## config.mk

```make
export PLATFORM = asap7
export DESIGN_NAME = mux_s2p
export DESIGN_NICKNAME = d
export VERILOG_FILES = /design/src/rtl/dct_pkg.sv /design/src/rtl/mux_s2p.sv
export SDC_FILE = /design/constraint.sdc
export NUM_CORES = 1
export LEC_CHECK = 0
export BUFFER_PORTS_ARGS = -buffer_cell BUFx4_ASAP7_75t_R
export CAP_MARGIN = 10
export CORE_ASPECT_RATIO = 0.9
export CORE_UTILIZATION = 42
export CORNER = TC
export DETAILED_ROUTE_END_ITERATION = 10
export GPL_TIMING_DRIVEN = 0
export PLACE_DENSITY = 0.66
export SYNTH_ARGS = -nofsm -noshare
export SYNTH_HDL_FRONTEND = slang
export SYNTH_SLANG_ARGS = --single-unit
```

## constraint.sdc

```tcl
# times in ps, capacitances in fF
create_clock -name CLK -period 330 [get_ports CLK]
set_input_delay 16.5 -clock CLK [delete_from_list [all_inputs] [get_ports CLK]]
set_output_delay 16.5 -clock CLK [all_outputs]
set_load 10 [all_outputs]
```

## src/rtl/dct_pkg.sv

```systemverilog
// Constants shared by both ends of the DCT byte path, so that the serializer
// and the collector agree on block size and index width.
package dct_pkg;

   localparam int WIDTH = 8;
   localparam int DEPTH = 8;
   localparam int IDX_W = 3;

   typedef enum logic {
      COLLECT = 1'b0,
      FULL    = 1'b1
   } s2p_state_t;

endpackage : dct_pkg

```

## src/rtl/mux_s2p.sv

```systemverilog
// Serial-to-parallel collector: gathers 8 handshaked bytes into one block and
// presents it on 8 registered lanes until the downstream stage accepts it.
module mux_s2p
   import dct_pkg::*;
#(
   parameter int WIDTH = dct_pkg::WIDTH
) (
   input  logic             CLK,
   input  logic             RST,
   input  logic             STBi,
   input  logic             SOFi,
   input  logic [WIDTH-1:0] DATi,
   output logic             ACKi,
   output logic             STBo,
   output logic [WIDTH-1:0] DATo0,
   output logic [WIDTH-1:0] DATo1,
   output logic [WIDTH-1:0] DATo2,
   output logic [WIDTH-1:0] DATo3,
   output logic [WIDTH-1:0] DATo4,
   output logic [WIDTH-1:0] DATo5,
   output logic [WIDTH-1:0] DATo6,
   output logic [WIDTH-1:0] DATo7,
   input  logic             ACKo,
   output logic             ERRo
);

   s2p_state_t       state;
   s2p_state_t       state_d;
   logic [IDX_W-1:0] index;
   logic [IDX_W-1:0] slot;
   logic             accept;
   logic             err;
   logic [WIDTH-1:0] lane [DEPTH];

   // SOFi forces the incoming byte into lane 0 regardless of the running count.
   always_comb begin
      state_d = state;
      accept  = 1'b0;
      slot    = SOFi ? '0 : index;
      case (state)
         COLLECT: begin
            if (STBi) begin
               accept = 1'b1;
               if (slot == IDX_W'(DEPTH - 1)) state_d = FULL;
            end
         end
         FULL: begin
            if (ACKo) state_d = COLLECT;
         end
         default: state_d = COLLECT;
      endcase
   end

   always_ff @(posedge CLK) begin
      if (RST) begin
         state <= COLLECT;
         index <= '0;
         err   <= 1'b0;
         for (int i = 0; i < DEPTH; i++) lane[i] <= '0;
      end else begin
         state <= state_d;
         // A start marker arriving mid-block abandons the partial block.
         err   <= accept && SOFi && (index != '0);
         if (accept) index <= slot + IDX_W'(1);
         for (int i = 0; i < DEPTH; i++) begin
            if (accept && (slot == IDX_W'(i))) lane[i] <= DATi;
         end
      end
   end

   assign STBo  = (state == FULL);
   assign ACKi  = (state == COLLECT);
   assign ERRo  = err;
   assign DATo0 = lane[0];
   assign DATo1 = lane[1];
   assign DATo2 = lane[2];
   assign DATo3 = lane[3];
   assign DATo4 = lane[4];
   assign DATo5 = lane[5];
   assign DATo6 = lane[6];
   assign DATo7 = lane[7];

endmodule : mux_s2p

```

## asap7_excerpts/config.mk

```make
# From asap7/config.mk (excerpt)
# The design's config.mk overrides what is set with ?=.
export DONT_USE_CELLS          = *x1p*_ASAP7* *xp*_ASAP7*
export DONT_USE_CELLS          += SDF* ICG*
export IO_PLACER_H             ?= M4
export IO_PLACER_V             ?= M5
export PLACE_DENSITY ?= 0.60
export MIN_ROUTING_LAYER       ?= M2
export MIN_CLK_ROUTING_LAYER   ?= M4
export MAX_ROUTING_LAYER       ?= M7
```

## asap7_excerpts/tech.lef

```lef
# From asap7/lef/asap7_tech_1x_201209.lef (excerpt)
LAYER M1
  TYPE ROUTING ;
  DIRECTION VERTICAL ;
  PITCH 0.036 ;
  WIDTH 0.018 ;
END M1
LAYER M2
  TYPE ROUTING ;
  DIRECTION HORIZONTAL ;
  WIDTH 0.018 ;
  PITCH 0.045 0.036 ;
END M2
LAYER M3
  TYPE ROUTING ;
  DIRECTION VERTICAL ;
  PITCH 0.036 ;
  WIDTH 0.018 ;
END M3
LAYER M4
  TYPE ROUTING ;
  DIRECTION HORIZONTAL ;
  PITCH 0.048 ;
  WIDTH 0.024 ;
END M4
LAYER M5
  TYPE ROUTING ;
  DIRECTION VERTICAL ;
  PITCH 0.048 ;
  WIDTH 0.024 ;
END M5
LAYER M6
  TYPE ROUTING ;
  DIRECTION HORIZONTAL ;
  PITCH 0.064 ;
  WIDTH 0.032 ;
END M6
LAYER M7
  TYPE ROUTING ;
  DIRECTION VERTICAL ;
  PITCH 0.064 ;
  WIDTH 0.032 ;
  TYPE ROUTING ;
  DIRECTION VERTICAL ;
END M7
# From asap7/lef/asap7sc7p5t_28_R_1x_220121a.lef (excerpt)
SITE asap7sc7p5t
  CLASS CORE ;
  SIZE 0.054 BY 0.270 ;
END asap7sc7p5t
```

## asap7_excerpts/setRC.tcl

```tcl
# From asap7/setRC.tcl (excerpt)
# kohm/um and fF/um, for estimates until the routed wires are extracted.
set_layer_rc -layer M2 -resistance 4.62311E-02 -capacitance 1.84542E-01
set_layer_rc -layer M3 -resistance 3.63251E-02 -capacitance 1.53955E-01
set_layer_rc -layer M4 -resistance 2.03083E-02 -capacitance 1.89434E-01
set_layer_rc -layer M5 -resistance 1.93005E-02 -capacitance 1.71593E-01
set_layer_rc -layer M6 -resistance 1.18619E-02 -capacitance 1.76146E-01
set_layer_rc -layer M7 -resistance 1.25311E-02 -capacitance 1.47030E-01
set_wire_rc -signal -resistance 3.23151E-02 -capacitance 1.73323E-01
set_wire_rc -clock -resistance 5.13971E-02 -capacitance 1.44549E-01
```

## asap7_excerpts/cells.lib

```liberty
/* Excerpt of the cell library that the flow read, with its values unchanged. Cells: for some kinds
   of gate, the type with the most total area after synthesis of run 1. Some cells of the worst
   setup path after layout of run 1 are included. Some of that path's arcs have their delay table,
   with only the index points near the path's slews and loads. Of an arc's conditions, only those
   that set its delay on the path are kept. Units and nominal conditions, the same in each file, are
   given once. Other cells, attributes and tables are omitted. */
/* asap7/lib/NLDM/asap7sc7p5t_AO_RVT_TT_nldm_211120.lib.gz */
library (asap7sc7p5t_AO_RVT_TT_nldm_211120) {
  delay_model : table_lookup;
  capacitive_load_unit (1,ff);
  leakage_power_unit : "1pW";
  time_unit : "1ps";
  voltage_unit : "1V";
  nom_temperature : 25;
  nom_voltage : 0.7;
  operating_conditions (PVT_0P7V_25C) {
    process : 1;
    temperature : 25;
    voltage : 0.7;
  }
  cell (AO21x1_ASAP7_75t_R) {
    area : 0.08748;
    leakage_power () {
      value : 121.333;
    }
    pin (Y) {
      direction : output;
      function : "(A1 * A2) + (B)";
    }
    pin (A1) {
      direction : input;
      capacitance : 0.556025;
      rise_capacitance : 0.556025;
      fall_capacitance : 0.547479;
    }
    pin (A2) {
      direction : input;
      capacitance : 0.57002;
      rise_capacitance : 0.57002;
      fall_capacitance : 0.56961;
    }
    pin (B) {
      direction : input;
      capacitance : 0.570737;
      rise_capacitance : 0.56451;
      fall_capacitance : 0.570737;
    }
  }
}
/* asap7/lib/NLDM/asap7sc7p5t_INVBUF_RVT_TT_nldm_220122.lib.gz */
library (asap7sc7p5t_INVBUF_RVT_TT_nldm_211120) {
  lu_table_template (delay_template_7x7_x1) {
    variable_1 : input_net_transition;
    variable_2 : total_output_net_capacitance;
  }
  cell (BUFx12f_ASAP7_75t_R) {
    area : 0.26244;
    pin (Y) {
      direction : output;
      function : "A";
      timing () {
        related_pin : "A";
        timing_sense : positive_unate;
        timing_type : combinational;
        cell_fall (delay_template_7x7_x1) {
          index_1 ("5, 10, 20");
          index_2 ("5.76, 11.52, 23.04");
          values ( \
            "16.2531, 18.6136, 22.5512", \
            "18.1214, 20.4883, 24.4453", \
            "21.6225, 23.9807, 27.9103" \
          );
        }
      }
    }
    pin (A) {
      direction : input;
      capacitance : 2.34288;
      rise_capacitance : 2.34288;
      fall_capacitance : 2.34141;
    }
  }
  cell (BUFx6f_ASAP7_75t_R) {
    area : 0.1458;
    pin (Y) {
      direction : output;
      function : "A";
      timing () {
        related_pin : "A";
        timing_sense : positive_unate;
        timing_type : combinational;
        cell_fall (delay_template_7x7_x1) {
          index_1 ("5, 10, 20, 40");
          index_2 ("5.76, 11.52");
          values ( \
            "18.1043, 21.8641", \
            "19.9362, 23.7036", \
            "23.4789, 27.2467", \
            "29.6023, 33.501" \
          );
        }
      }
    }
    pin (A) {
      direction : input;
      capacitance : 1.20287;
      rise_capacitance : 1.20169;
      fall_capacitance : 1.20287;
    }
  }
  cell (INVx1_ASAP7_75t_R) {
    area : 0.04374;
    leakage_power () {
      value : 51.1588;
    }
    pin (Y) {
      direction : output;
      function : "!A";
    }
    pin (A) {
      direction : input;
      capacitance : 0.619928;
      rise_capacitance : 0.619928;
      fall_capacitance : 0.619647;
    }
  }
}
/* asap7/lib/NLDM/asap7sc7p5t_OA_RVT_TT_nldm_211120.lib.gz */
library (asap7sc7p5t_OA_RVT_TT_nldm_211120) {
  lu_table_template (delay_template_7x7_x1) {
    variable_1 : input_net_transition;
    variable_2 : total_output_net_capacitance;
  }
  cell (OA211x2_ASAP7_75t_R) {
    area : 0.11664;
    leakage_power () {
      value : 158.446;
    }
    pin (Y) {
      direction : output;
      function : "(A1 * B * C) + (A2 * B * C)";
    }
    pin (A1) {
      direction : input;
      capacitance : 0.488092;
      rise_capacitance : 0.483123;
      fall_capacitance : 0.488092;
    }
    pin (A2) {
      direction : input;
      capacitance : 0.516908;
      rise_capacitance : 0.516651;
      fall_capacitance : 0.516908;
    }
    pin (B) {
      direction : input;
      capacitance : 0.393812;
      rise_capacitance : 0.393812;
      fall_capacitance : 0.387549;
    }
    pin (C) {
      direction : input;
      capacitance : 0.404454;
      rise_capacitance : 0.404454;
      fall_capacitance : 0.395856;
    }
  }
  cell (OA21x2_ASAP7_75t_R) {
    area : 0.10206;
    pin (Y) {
      direction : output;
      function : "(A1 * B) + (A2 * B)";
      timing () {
        related_pin : "B";
        timing_sense : positive_unate;
        timing_type : combinational;
        when : "(A1 * !A2)";
        cell_fall (delay_template_7x7_x1) {
          index_1 ("5, 10");
          index_2 ("1.44, 2.88, 5.76");
          values ( \
            "16.9089, 19.8966, 25.0504", \
            "18.7101, 21.695, 26.8477" \
          );
        }
      }
    }
    pin (A1) {
      direction : input;
      capacitance : 0.554684;
      rise_capacitance : 0.547145;
      fall_capacitance : 0.554684;
    }
    pin (A2) {
      direction : input;
      capacitance : 0.584891;
      rise_capacitance : 0.583924;
      fall_capacitance : 0.584891;
    }
    pin (B) {
      direction : input;
      capacitance : 0.572654;
      rise_capacitance : 0.572654;
      fall_capacitance : 0.565111;
    }
  }
}
/* asap7/lib/NLDM/asap7sc7p5t_SEQ_RVT_TT_nldm_220123.lib */
library (asap7sc7p5t_SEQ_RVT_TT_nldm_220123) {
  lu_table_template (delay_template_7x7) {
    variable_1 : input_net_transition;
    variable_2 : total_output_net_capacitance;
  }
  cell (DFFHQNx1_ASAP7_75t_R) {
    area : 0.2916;
    leakage_power () {
      value : 229.737;
    }
    pin (QN) {
      direction : output;
      function : "IQN";
      timing () {
        related_pin : "CLK";
        timing_sense : non_unate;
        timing_type : rising_edge;
        cell_fall (delay_template_7x7) {
          index_1 ("10, 20, 40");
          index_2 ("0.72, 1.44");
          values ( \
            "47.1353, 52.3665", \
            "50.4067, 55.6394", \
            "56.0443, 61.2689" \
          );
        }
      }
    }
    pin (CLK) {
      direction : input;
      capacitance : 0.474736;
      rise_capacitance : 0.474467;
      fall_capacitance : 0.474736;
    }
    pin (D) {
      direction : input;
      capacitance : 0.558822;
      rise_capacitance : 0.558822;
      fall_capacitance : 0.555706;
    }
    ff (IQN,IQNN) {
      clocked_on : "CLK";
      next_state : "!D";
    }
  }
}
/* asap7/lib/NLDM/asap7sc7p5t_SIMPLE_RVT_TT_nldm_211120.lib.gz */
library (asap7sc7p5t_SIMPLE_RVT_TT_nldm_211120) {
  lu_table_template (delay_template_7x7_x1) {
    variable_1 : input_net_transition;
    variable_2 : total_output_net_capacitance;
  }
  cell (NAND2x1_ASAP7_75t_R) {
    area : 0.08748;
    leakage_power () {
      value : 91.2355;
    }
    pin (Y) {
      direction : output;
      function : "(!A) + (!B)";
    }
    pin (A) {
      direction : input;
      capacitance : 0.990183;
      rise_capacitance : 0.990183;
      fall_capacitance : 0.953971;
    }
    pin (B) {
      direction : input;
      capacitance : 0.990331;
      rise_capacitance : 0.988843;
      fall_capacitance : 0.990331;
    }
  }
  cell (NOR2x2_ASAP7_75t_R) {
    area : 0.1458;
    pin (Y) {
      direction : output;
      function : "(!A * !B)";
      timing () {
        related_pin : "B";
        timing_sense : negative_unate;
        timing_type : combinational;
        cell_rise (delay_template_7x7_x1) {
          index_1 ("5, 10, 20");
          index_2 ("1.44, 2.88");
          values ( \
            "8.34589, 11.2507", \
            "9.89096, 12.8734", \
            "12.4282, 16.01" \
          );
        }
      }
    }
    pin (A) {
      direction : input;
      capacitance : 1.93079;
      rise_capacitance : 1.86264;
      fall_capacitance : 1.93079;
    }
    pin (B) {
      direction : input;
      capacitance : 2.05083;
      rise_capacitance : 2.05083;
      fall_capacitance : 2.04352;
    }
  }
  cell (OR4x1_ASAP7_75t_R) {
    area : 0.10206;
    pin (Y) {
      direction : output;
      function : "(A) + (B) + (C) + (D)";
      timing () {
        related_pin : "D";
        timing_sense : positive_unate;
        timing_type : combinational;
        cell_fall (delay_template_7x7_x1) {
          index_1 ("10, 20, 40");
          index_2 ("0.72, 1.44, 2.88");
          values ( \
            "37.6846, 41.7428, 48.3407", \
            "39.549, 43.6281, 50.2253", \
            "42.9612, 47.0284, 53.5922" \
          );
        }
      }
    }
    pin (A) {
      direction : input;
      capacitance : 0.596175;
      rise_capacitance : 0.596175;
      fall_capacitance : 0.592498;
    }
    pin (B) {
      direction : input;
      capacitance : 0.551855;
      rise_capacitance : 0.541074;
      fall_capacitance : 0.551855;
    }
    pin (C) {
      direction : input;
      capacitance : 0.547777;
      rise_capacitance : 0.537029;
      fall_capacitance : 0.547777;
    }
    pin (D) {
      direction : input;
      capacitance : 0.567232;
      rise_capacitance : 0.554792;
      fall_capacitance : 0.567232;
    }
  }
}
```

# Use of the excerpt's cells after synthesis of run 1
# synth_cell_usage
cell,count,area_um2
DFFHQNx1,69,20.120
OA211x2,43,5.016
INVx1,71,3.106
NAND2x1,30,2.624
AO21x1,26,2.274
BUFx6f,8,1.166
BUFx12f,3,0.787
NOR2x2,3,0.437
OR4x1,2,0.204
OA21x2,1,0.102
types not in the excerpt (16),68,6.998
total,324,42.836

# Slew, load and delay along the final worst setup path of run 1
# With extracted wires. A load is pins plus wire; the timer also models wire resistance, so a delay can differ from the table's value at that load.
# layout_path_start
path_type,reg-to-reg
launch_clk_at_ps,64.8
# layout_path_arcs
cell,pins,edges,input_wire_delay_ps,input_slew_ps,fanout,output_load_fF,cell_delay_ps
DFFHQNx1,CLK to QN,rise to fall,0.0,39.2,1,1.24,59.5
BUFx6f,A to Y,fall to fall,0.1,23.1,10,8.74,25.9
OR3x1,A to Y,fall to fall,1.2,16.2,2,1.23,31.1
OR4x1,D to Y,fall to fall,0.1,15.4,1,1.30,41.9
BUFx6f,A to Y,fall to fall,0.1,18.7,8,10.26,24.9
BUFx12f,A to Y,fall to fall,2.4,19.6,10,6.69,21.7
OA21x2,B to Y,fall to fall,0.4,9.4,1,2.07,19.7
NOR2x2,B to Y,fall to rise,0.1,14.4,1,0.65,9.2
BUFx2,A to Y,rise to rise,0.1,13.8,1,0.61,18.3
# layout_path_end
arrival_time_ps,321.7
t_required_ps,383.9
setup_slack_ps,62.3

==> results.tsv, run 1 <==
metric	value	unit
outcome	finished clean	
initial core utilization	42.8	%
Core ar.	100	um^2
first-pass GRT wire length	1460	um
die area	146	um^2
synth warn	1	
I/O Buffers	77	
fin util	56.5	%
DR vias/cell	6.37	
WL final	921	um
fin crit share	81.1	%
Seq/Total Area, Yosys	47.0	%
Yosys top cell area share	47.0	%
Compound-Gate Fraction of Synth Area	22.6	%
vias	3273	
Worst Path Required	384	ps
worst relative slew slack	74.5	%
Max Cap Viol	0	
share of cells above drive strength 1	45.3	%
First-pass DRT Iterations	2	
total gr overflow	0	
CTS tree	done	
Setup TNS Final	0	ps
Distinct cells, synth	26	
Critical Path Fanout Max	10	
initial DRC count	47	
I/O pins	80	
P&R area growth vs syn	31.8	%
Mapped Nets	337	
Syn Inst Count	324	
mapped cell area	42.8	um^2
largest net degree at the start of global routing	14	
largest family of logic cells by synthesized area	compound AO/OA/AOI/OAI gates	
kind of critical path	reg -> reg	
GP Congestion	0.510	
Worst Setup Start Kind	flop	
simple-gate share of the synthesized area	16.7	%
CTS Sinks	69	
Pleak	0.0637	uW
ant diodes	0	
CTS max path bufs	2	
peak supply drop	0.00408	V
largest area contributor in the netlist	DFFHQNx1	
Detailed Place HPWL	635	um
ANT nets after route	0	
setup violators final	0	
WL/cell	1.79	um
Power Dens Cells	8690	nW/um^2
GRT Total Usage	7.76	%
most frequent cells in the layout	BUFx4, INVx1, DFFHQNx1	
CTS buffer count	9	
root buffer cell	BUFx2	
Clk Latency, worst-skew pair	65	ps
RSZ-0062 raised after global routing	no	
crit path DAT	322	ps
Reg clk slew, reported paths	40	ps
slew at the pin closest to its max-slew limit	81.6	ps
ys flop type	DFFHQNx1	
# Post-CTS Setup Buffers	0	
vias in the first global route	3051	
Pins Over Slew Limit	0	
Final min period	268	ps
Final Hold Fails	0	
die span in y	11.6	um
DRC viols	0	
Clock H-tree levels	3	
post-synthesis xor/xnor area fraction	0	%
Post-synth ARST share	0	%
row cnt	35	
adder-cell share of the synthesized area	0	%
f_max	3740	MHz
Die W	12.6	um
Avg Cell Area, Syn	0.132	um^2
Synth area leaders	DFFHQNx1, OA211x2, INVx1	
CP endpoint kind	flop	
number of synthesized register bits	69	
Layout Nets	452	
type of the worst min-delay path	in -> reg	
commonest non-fill, non-tap cell in the layout	BUFx4	
Setup Skew	5.96	ps
-- layer usage --
metal | GRT usage (%) | routed length (um) | vias up
M7 | 0 | 0 | -
M6 | 0 | 0 | 0
M5 | 2.53 | 32 | 0
M4 | 3.09 | 86 | 44
M3 | 14.3 | 408 | 184
M2 | 18.2 | 393 | 1751
M1 | - | - | 1294
-- layout make-up --
| type | instances | area [um^2] |
|---|---|---|
| Fill cell | 547 | 43.6 |
| Sequential cell | 69 | 20.1 |
| Multi-Input combinational cell | 162 | 16.8 |
| Timing Repair Buffer | 104 | 9.83 |
| Inverter | 72 | 3.16 |
| Buffer | 21 | 2.73 |
| Tap cell | 70 | 2.04 |
| Clock buffer | 11 | 1.30 |
| Clock inverter | 5 | 0.467 |
-- state kept, by name (all words and copies together) (netlist names) --
signal and cells:
ERRo 1, index 3, lane 64, STBo 1
-- through the flow --
step / area (um^2) / total power, uW / setup WS [ps] / hold slack (ps) / std cells
CTS: 55.9 / 491 / 63.9 / 0.185 / 506
finish: 56.5 / 491 / 62.3 / 16.2 / 514
detailed placement: 52.7 / 320 / 74.3 / 54.7 / 471
floorplan: 42.8 / 302 / 7.16 / 24.7 / 324
global route: 56.5 / 504 / 56.0 / 11.9 / 514
global placement: 52.7 / 320 / 75.2 / 54.5 / 471
-- timing repair --
action	4_1_cts	5_1_grt
hold buffers	19	8
gates resized for setup	0	0
hold endpoints to repair	69	25
-- cell usage after synthesis (all sizes together), types with 2 or more instances --
library cell	number
OR5	2
NOR2	13
AO21	34
DFFHQN	69
NOR3	8
INV	72
AOI21	2
NAND2	30
AND3	10
AND2	3
OR3	2
AO32	8
OR4	2
OA211	43
BUF	21
-- report_power, final --
part / total, uW / switching [uW] / internal [uW]
logic: 60.3 / 37.9 / 22.3
registers: 253 / 2.12 / 251
clock network: 177 / 99.0 / 78.4
-- worst max-delay path: stages, from the launching register on --
cell and delay, ps:
DFFHQNx1 60, BUFx6f 26, OR3x1 31, OR4x1 42, BUFx6f 25, BUFx12f 22, OA21x2 20, NOR2x2 9
BUFx2 18
-- path summary, 6_finish.rpt --
check | startpoint | end | slack (ps) | depth (start not counted)
hold reg to reg | lane[0][2] | lane[0][2] | 64 | 2
setup / recovery | index[1] | STBo | 62 | 8
setup reg to reg | index[1] | STBo | 62 | 8
hold / removal | DATi[1] | lane[1][1] | 16 | 4
-- cell families after synthesis --
logic type / count (synthesis)
AOI/OAI and AO/OA: 90
buffers and inverters: 93
DFF: 69
and+or+nand+nor: 72
Power figures use the tool's default switching activity.
==> inputs of run 2 (changes only) <==
==> constraint.sdc (replaced) <==
# times in ps, capacitances in fF
create_clock -name CLK -period 270 [get_ports CLK]
set_input_delay 13.5 -clock CLK [delete_from_list [all_inputs] [get_ports CLK]]
set_output_delay 13.5 -clock CLK [all_outputs]
set_load 10 [all_outputs]
==> run 2 against run 1 <==
Clock skew down 0.21 ps. Sequential share of layout area decreased by 0.98 points. Register-to-register slack worse by 52 ps. Worst setup slack got worse by 52 ps. Global-route usage rose by 0.31 points. Cell count up 2.7%. Total power grew 29%. Clock power rose by 38%. Critical endpoint is now lane[1][22]. Largest cell class unchanged. Largest power group unchanged. Highest routed layer unchanged.
==> results.tsv, run 2 (synthesis results as in run 1) <==
metric	value	unit	change
outcome	finished clean		
Largest regs	lane: 64 flops, index: 3 flops		
worst r2r src	index[1]		
Final Hold Fails	0		unchanged
WL final	975	um	+5.9%
Worst Path Required	320	ps	-64 ps
Routed M2 length	372	um	-5.3%
Worst R2R End	lane[1][22]		
Placed Area	52.8	um^2	+0.19%
First-pass DRT Iterations	3		+1
die span in y	11.6	um	unchanged
DR vias/cell	6.34		-0.48%
row cnt	35		unchanged
Biggest register	lane		
number of fill cells	541		-1.1%
ant diodes	0		unchanged
M3 routed WL	467	um	+14%
Clk Latency, worst-skew pair	64	ps	about the same
Finished Cell Area	58.1	um^2	+2.9%
commonest non-fill, non-tap cell in the layout	BUFx4		
CTS Sinks	69		unchanged
Setup Skew	5.75	ps	-0.213 ps
slowest CP cell	DFFHQNx1		
Sw Share	24.7	%	-3.6 points
RSZ-0062 raised after global routing	no		
die area	146	um^2	unchanged
GP Congestion	0.527		+3.2%
CTS buffer count	9		unchanged
Power Dens Cells	10900	nW/um^2	+25%
non-filler cells, final	528		+2.7%
initial DRC count	88		+87%
CP peak stage delay	62	ps	+3 ps
Critical Path End	lane[1][22]		
initial core utilization	42.8	%	unchanged
Final Power	632	uW	+29%
placed cell count	471		unchanged
CP endpoint kind	flop		
WL M4	93	um	+8.1%
peak supply drop	0.00428	V	+4.8%
most frequent cells in the layout	BUFx4, INVx1, DFFHQNx1		
kind of critical path	reg -> reg		
Most common cell on crit path	BUFx6f		
total gr overflow	0		unchanged
worst relative slew slack	73.6	%	-0.87 points
fin util	58.1	%	+1.6 points
type of the worst min-delay path	in -> reg		
f_max	3850	MHz	+3.0%
cell count of the worst reg-to-reg path	7		-1
Pleak	0.0668	uW	+4.8%
share of cells above drive strength 1	47.4	%	+2.1 points
hold_ws	6.37	ps	-9.85 ps
Pins Over Slew Limit	0		unchanged
Final min period	260	ps	-7.81 ps
vias in the first global route	3104		+1.7%
Max Cap Viol	0		unchanged
sw power	156	uW	+12%
Layout Nets	467		+3.3%
Worst Setup Start Kind	flop		
Die W	12.6	um	unchanged
worst path cell trace	BUFx6f, OR2x2, OR5x1, BUFx6f, BUFx12f, NAND2x1, OA211x2		
CTS tree	done		
Clock power frac	38.7	%	+2.6 points
CTS max path bufs	2		unchanged
combinational power share	12.3	%	about the same
first-pass GRT wire length	1510	um	+3.4%
max reg flops	64		unchanged
DRC viols	0		unchanged
Internal	475	uW	+35%
R2R Setup Slk	10	ps	-52 ps
P&R area growth vs syn	35.6	%	
Core ar.	100	um^2	unchanged
Detailed Place HPWL	648	um	+2.2%
Clock H-tree levels	3		unchanged
crit path DAT	310	ps	-12 ps
vias	3346		+2.2%
I/O pins	80		unchanged
I/O Buffers	77		unchanged
WL/cell	1.85	um	+3.1%
largest net degree at the start of global routing	12		-2
root buffer cell	BUFx2		
fin crit share	96.3	%	+15 points
setup violators final	0		unchanged
Critical Path Source	index[1]		
ANT nets after route	0		unchanged
Critical Path Fanout Max	10		unchanged
Reg clk slew, reported paths	33	ps	-7 ps
part of the power in registers	49.0	%	-2.6 points
slew at the pin closest to its max-slew limit	84.4	ps	+2.79 ps
GRT Total Usage	8.07	%	+0.31 points
==> run 2: cell types whose count changed in the layout (fill, tap and decap cells not counted), sizes merged <==
cell	previous run	this run
INV	77	72
BUF	136	155
==> run 2: worst min-delay path by stage <==
stage / startpoint / end / slack [ps] / cells past startpoint
CTS: DATi[7] / lane[1][15] / 0.05 / 3
finish: RST / lane[0][2] / 6 / 4
floorplan: DATi[0] / lane[1][0] / 21 / 1
global placement: ACKo / STBo / 49 / 3
detailed placement: ACKo / STBo / 49 / 3
global route: RST / lane[0][4] / 3 / 4
==> run 2: per-stage QoR <==
step                      setup slack (ps)  setup TNS, ps
after floorplan                      -8.56          -99.1
after global placement                13.6              0
after detailed placement              12.1              0
after CTS                             7.16              0
after global routing                  1.81              0
final                                 10.1              0
==> run 2: worst max-delay path, delay by kind of cell, from the launching register on <==
kind | cells | cell delay (ps)
flip-flops | 1 | 62
AO/OA/AOI/OAI | 1 | 28
buffers and inverters | 3 | 72
AND/OR/NAND/NOR | 3 | 83
==> run 2: cell type report <==
type	instances	area (um^2)	share of cell area [%]
Tap cell	70	2.04	3.51
Buffer	21	2.73	4.69
Clock buffer	15	2.03	3.49
Timing Repair Buffer	119	11.1	19.1
Sequential cell	69	20.1	34.7
Inverter	72	3.19	5.50
Multi-Input combinational cell	162	16.9	29.1
==> run 2: what timing repair did <==
action	4_1_cts	5_1_grt
gates resized for setup	0	0
setup buffers	0	12
setup endpoints to repair	0	1
hold buffers	21	8
endpoints found under the hold margin	68	20
==> run 2: metal layers <==
layer / vias up / global-route usage, % / share of wire [%]
M3: 216 / 15.5 / 48
M2: 1754 / 17.9 / 38
M1: 1323 / - / -
M6: 0 / 0 / 0
M4: 53 / 3.20 / 9.5
M5: 0 / 2.98 / 4.2
M7: - / 0 / 0
==> run 2: power groups by stage <==
stage / Clock [uW] / Combinational [uW] / Sequential [uW]
3_3_place_gp: 0 / 67.5 / 323
5_1_grt: 255 / 80.5 / 310
6_report: 244 / 77.7 / 310
4_1_cts: 246 / 72.9 / 310
3_5_place_dp: 0 / 67.7 / 324
2_1_floorplan: 0 / 46.1 / 323
==> inputs of run 3 (changes only) <==
--- a/config.mk
+++ b/config.mk
@@ -12,6 +12,7 @@
 export CORNER = TC
 export DETAILED_ROUTE_END_ITERATION = 10
 export GPL_TIMING_DRIVEN = 0
+export MAX_ROUTING_LAYER = M5
 export PLACE_DENSITY = 0.66
 export SYNTH_ARGS = -nofsm -noshare
 export SYNTH_HDL_FRONTEND = slang
==> run 3 against run 2 <==
Clock-buffer cell count is the same. Largest cell class unchanged. Total power is essentially flat. Critical path depth is the same. Sequential share of layout area grew 0.16 points. Largest power group unchanged. Critical endpoint is now lane[0][31]. Sequential power is essentially flat. Wire length grew 0.10%. Cell count shrank 0.19%. Worst setup slack lost 3.2 ps. Maximum frequency shrank 1.2%.
==> results.tsv, run 3 (synthesis results as in run 1) <==
metric	value	unit	change
outcome	finished clean		
Critical Path Source	index[1]		
vias	3359		+0.39%
CTS buffer count	9		unchanged
I/O Buffers	77		unchanged
vias in the first global route	3112		+0.26%
Final Power	632	uW	about the same
slowest CP cell	DFFHQNx1		
crit path DAT	315	ps	+5 ps
ant diodes	0		unchanged
worst path cell trace	BUFx6f, OR3x1, OR3x1, BUFx3, BUFx6f, NAND2x1, OA211x2		
CP delay by family, top	buffers and inverters		
CP endpoint kind	flop		
Reg clk slew, reported paths	32	ps	about the same
Pins Over Slew Limit	0		unchanged
GRT Total Usage	10.5	%	+2.4 points
CP peak stage delay	62	ps	about the same
hold_ws	7.18	ps	+0.813 ps
Die W	12.6	um	unchanged
root buffer cell	BUFx2		
worst relative slew slack	74.1	%	+0.51 points
WP buf/inv	3		unchanged
Clock H-tree levels	3		unchanged
DRC viols	0		unchanged
Final Hold Fails	0		unchanged
die area	146	um^2	unchanged
initial DRC count	82		-6.8%
cell count of the worst reg-to-reg path	7		unchanged
placed cell count	471		unchanged
RSZ-0062 raised after global routing	no		
Max Cap Viol	0		unchanged
f_max	3800	MHz	-1.2%
I/O pins	80		unchanged
commonest non-fill, non-tap cell in the layout	BUFx4		
WL/cell	1.85	um	+0.29%
first-pass GRT wire length	1510	um	about the same
number of fill cells	540		-0.18%
Biggest register	lane		
R2R Setup Slk	7	ps	-3 ps
total gr overflow	0		unchanged
most frequent cells in the layout	BUFx4, INVx1, DFFHQNx1		
slew at the pin closest to its max-slew limit	82.8	ps	-1.65 ps
non-filler cells, final	527		-0.19%
kind of critical path	reg -> reg		
Power Dens Cells	10900	nW/um^2	+0.49%
storage element area	20.1	um^2	unchanged
Detailed Place HPWL	648	um	unchanged
Core ar.	100	um^2	unchanged
CTS tree	done		
initial core utilization	42.8	%	unchanged
Worst Setup Start Kind	flop		
Top Metal Used	M5		
Finished Cell Area	57.8	um^2	-0.45%
ANT nets after route	0		unchanged
worst r2r src	index[1]		
Layout Nets	466		-0.21%
CTS Sinks	69		unchanged
Setup Skew	5.46	ps	-0.292 ps
P&R area growth vs syn	35.0	%	
Final min period	263	ps	+3.21 ps
die span in y	11.6	um	unchanged
M3 routed WL	466	um	-0.21%
fin util	57.8	%	-0.26 points
Critical Path End	lane[0][31]		
post_cts resized	0		unchanged
max reg flops	64		unchanged
First-pass DRT Iterations	3		unchanged
Worst Path Required	322	ps	+2 ps
Worst R2R End	lane[0][31]		
peak supply drop	0.00428	V	about the same
Pleak	0.0660	uW	-1.3%
fin crit share	97.5	%	+1.2 points
GP Congestion	0.556		+5.5%
setup violators final	0		unchanged
CTS max path bufs	2		unchanged
Routed M2 length	387	um	+4.0%
Multi-input gate area	16.9	um^2	unchanged
largest net degree at the start of global routing	12		unchanged
Placed Area	52.8	um^2	unchanged
DR vias/cell	6.37		+0.58%
Clk Latency, worst-skew pair	64	ps	about the same
Stages on worst setup path	7		unchanged
Critical Path Fanout Max	10		unchanged
WL final	976	um	+0.10%
Largest regs	lane: 64 flops, index: 3 flops		
type of the worst min-delay path	in -> reg		
row cnt	35		unchanged
share of cells above drive strength 1	47.3	%	-0.12 points
WL M4	79	um	-15%
-- run 3: changes by cell type in the layout (fill, tap and decap cells not counted) --
| cell | previous run | this run |
|---|---|---|
| BUFx12f | 3 | 2 |
-- run 3: metrics by stage --
stage | worst slack, ps | TNS, ps
after floorplan | -8.56 | -99.1
after global placement | 13.5 | 0
after detailed placement | 12.0 | 0
after CTS | 7.07 | 0
after global routing | 0.921 | 0
final | 6.87 | 0
-- run 3: layout make-up --
| type | instances | area share (%) |
|---|---|---|
| buffer | 20 | 4.26 |
| inverter | 72 | 5.52 |
| sequential | 69 | 34.8 |
| clock buffer | 15 | 3.50 |
| timing repair buffer | 119 | 19.2 |
| tap | 70 | 3.53 |
| multi-input combinational | 162 | 29.2 |
-- run 3: report_power, final --
group          internal (uW)  leakage, uW  switching [uW]
Clock                    138      0.00269             106
Sequential               307       0.0152            2.65
Combinational           30.0       0.0480            47.7
Total                    475       0.0660             157
-- run 3: worst register-to-register path, stage delays in order, from the launching register on --
cell and delay (ps):
DFFHQNx1 62, BUFx6f 25, OR3x1 33, OR3x1 34, BUFx3 30, BUFx6f 27, NAND2x1 14, OA211x2 27
-- run 3: worst min path at each step --
| stage | cells past startpoint | endpoint | start | slack, ps |
|---|---|---|---|---|
| 2_1_floorplan | 1 | lane[1][0] | DATi[0] | 21 |
| 3_3_place_gp | 3 | STBo | ACKo | 49 |
| 3_5_place_dp | 3 | STBo | ACKo | 49 |
| 4_1_cts | 3 | lane[1][15] | DATi[7] | 0.07 |
| 5_1_grt | 4 | lane[0][4] | RST | 3 |
| 6_report | 4 | lane[0][2] | RST | 7 |
-- run 3: timing repair --
action / 4_1_cts / 5_1_grt
hold buffers: 21 / 8
endpoints found under the hold margin: 68 / 19
setup endpoints to repair: 0 / 1
setup buffers: 0 / 12
-- run 3: metal layers --
| layer | GRT usage (%) | up-vias |
|---|---|---|
| M7 | - | - |
| M1 | - | 1321 |
| M2 | 18.2 | 1785 |
| M6 | - | 0 |
| M4 | 2.74 | 52 |
| M3 | 15.6 | 201 |
| M5 | 2.93 | 0 |
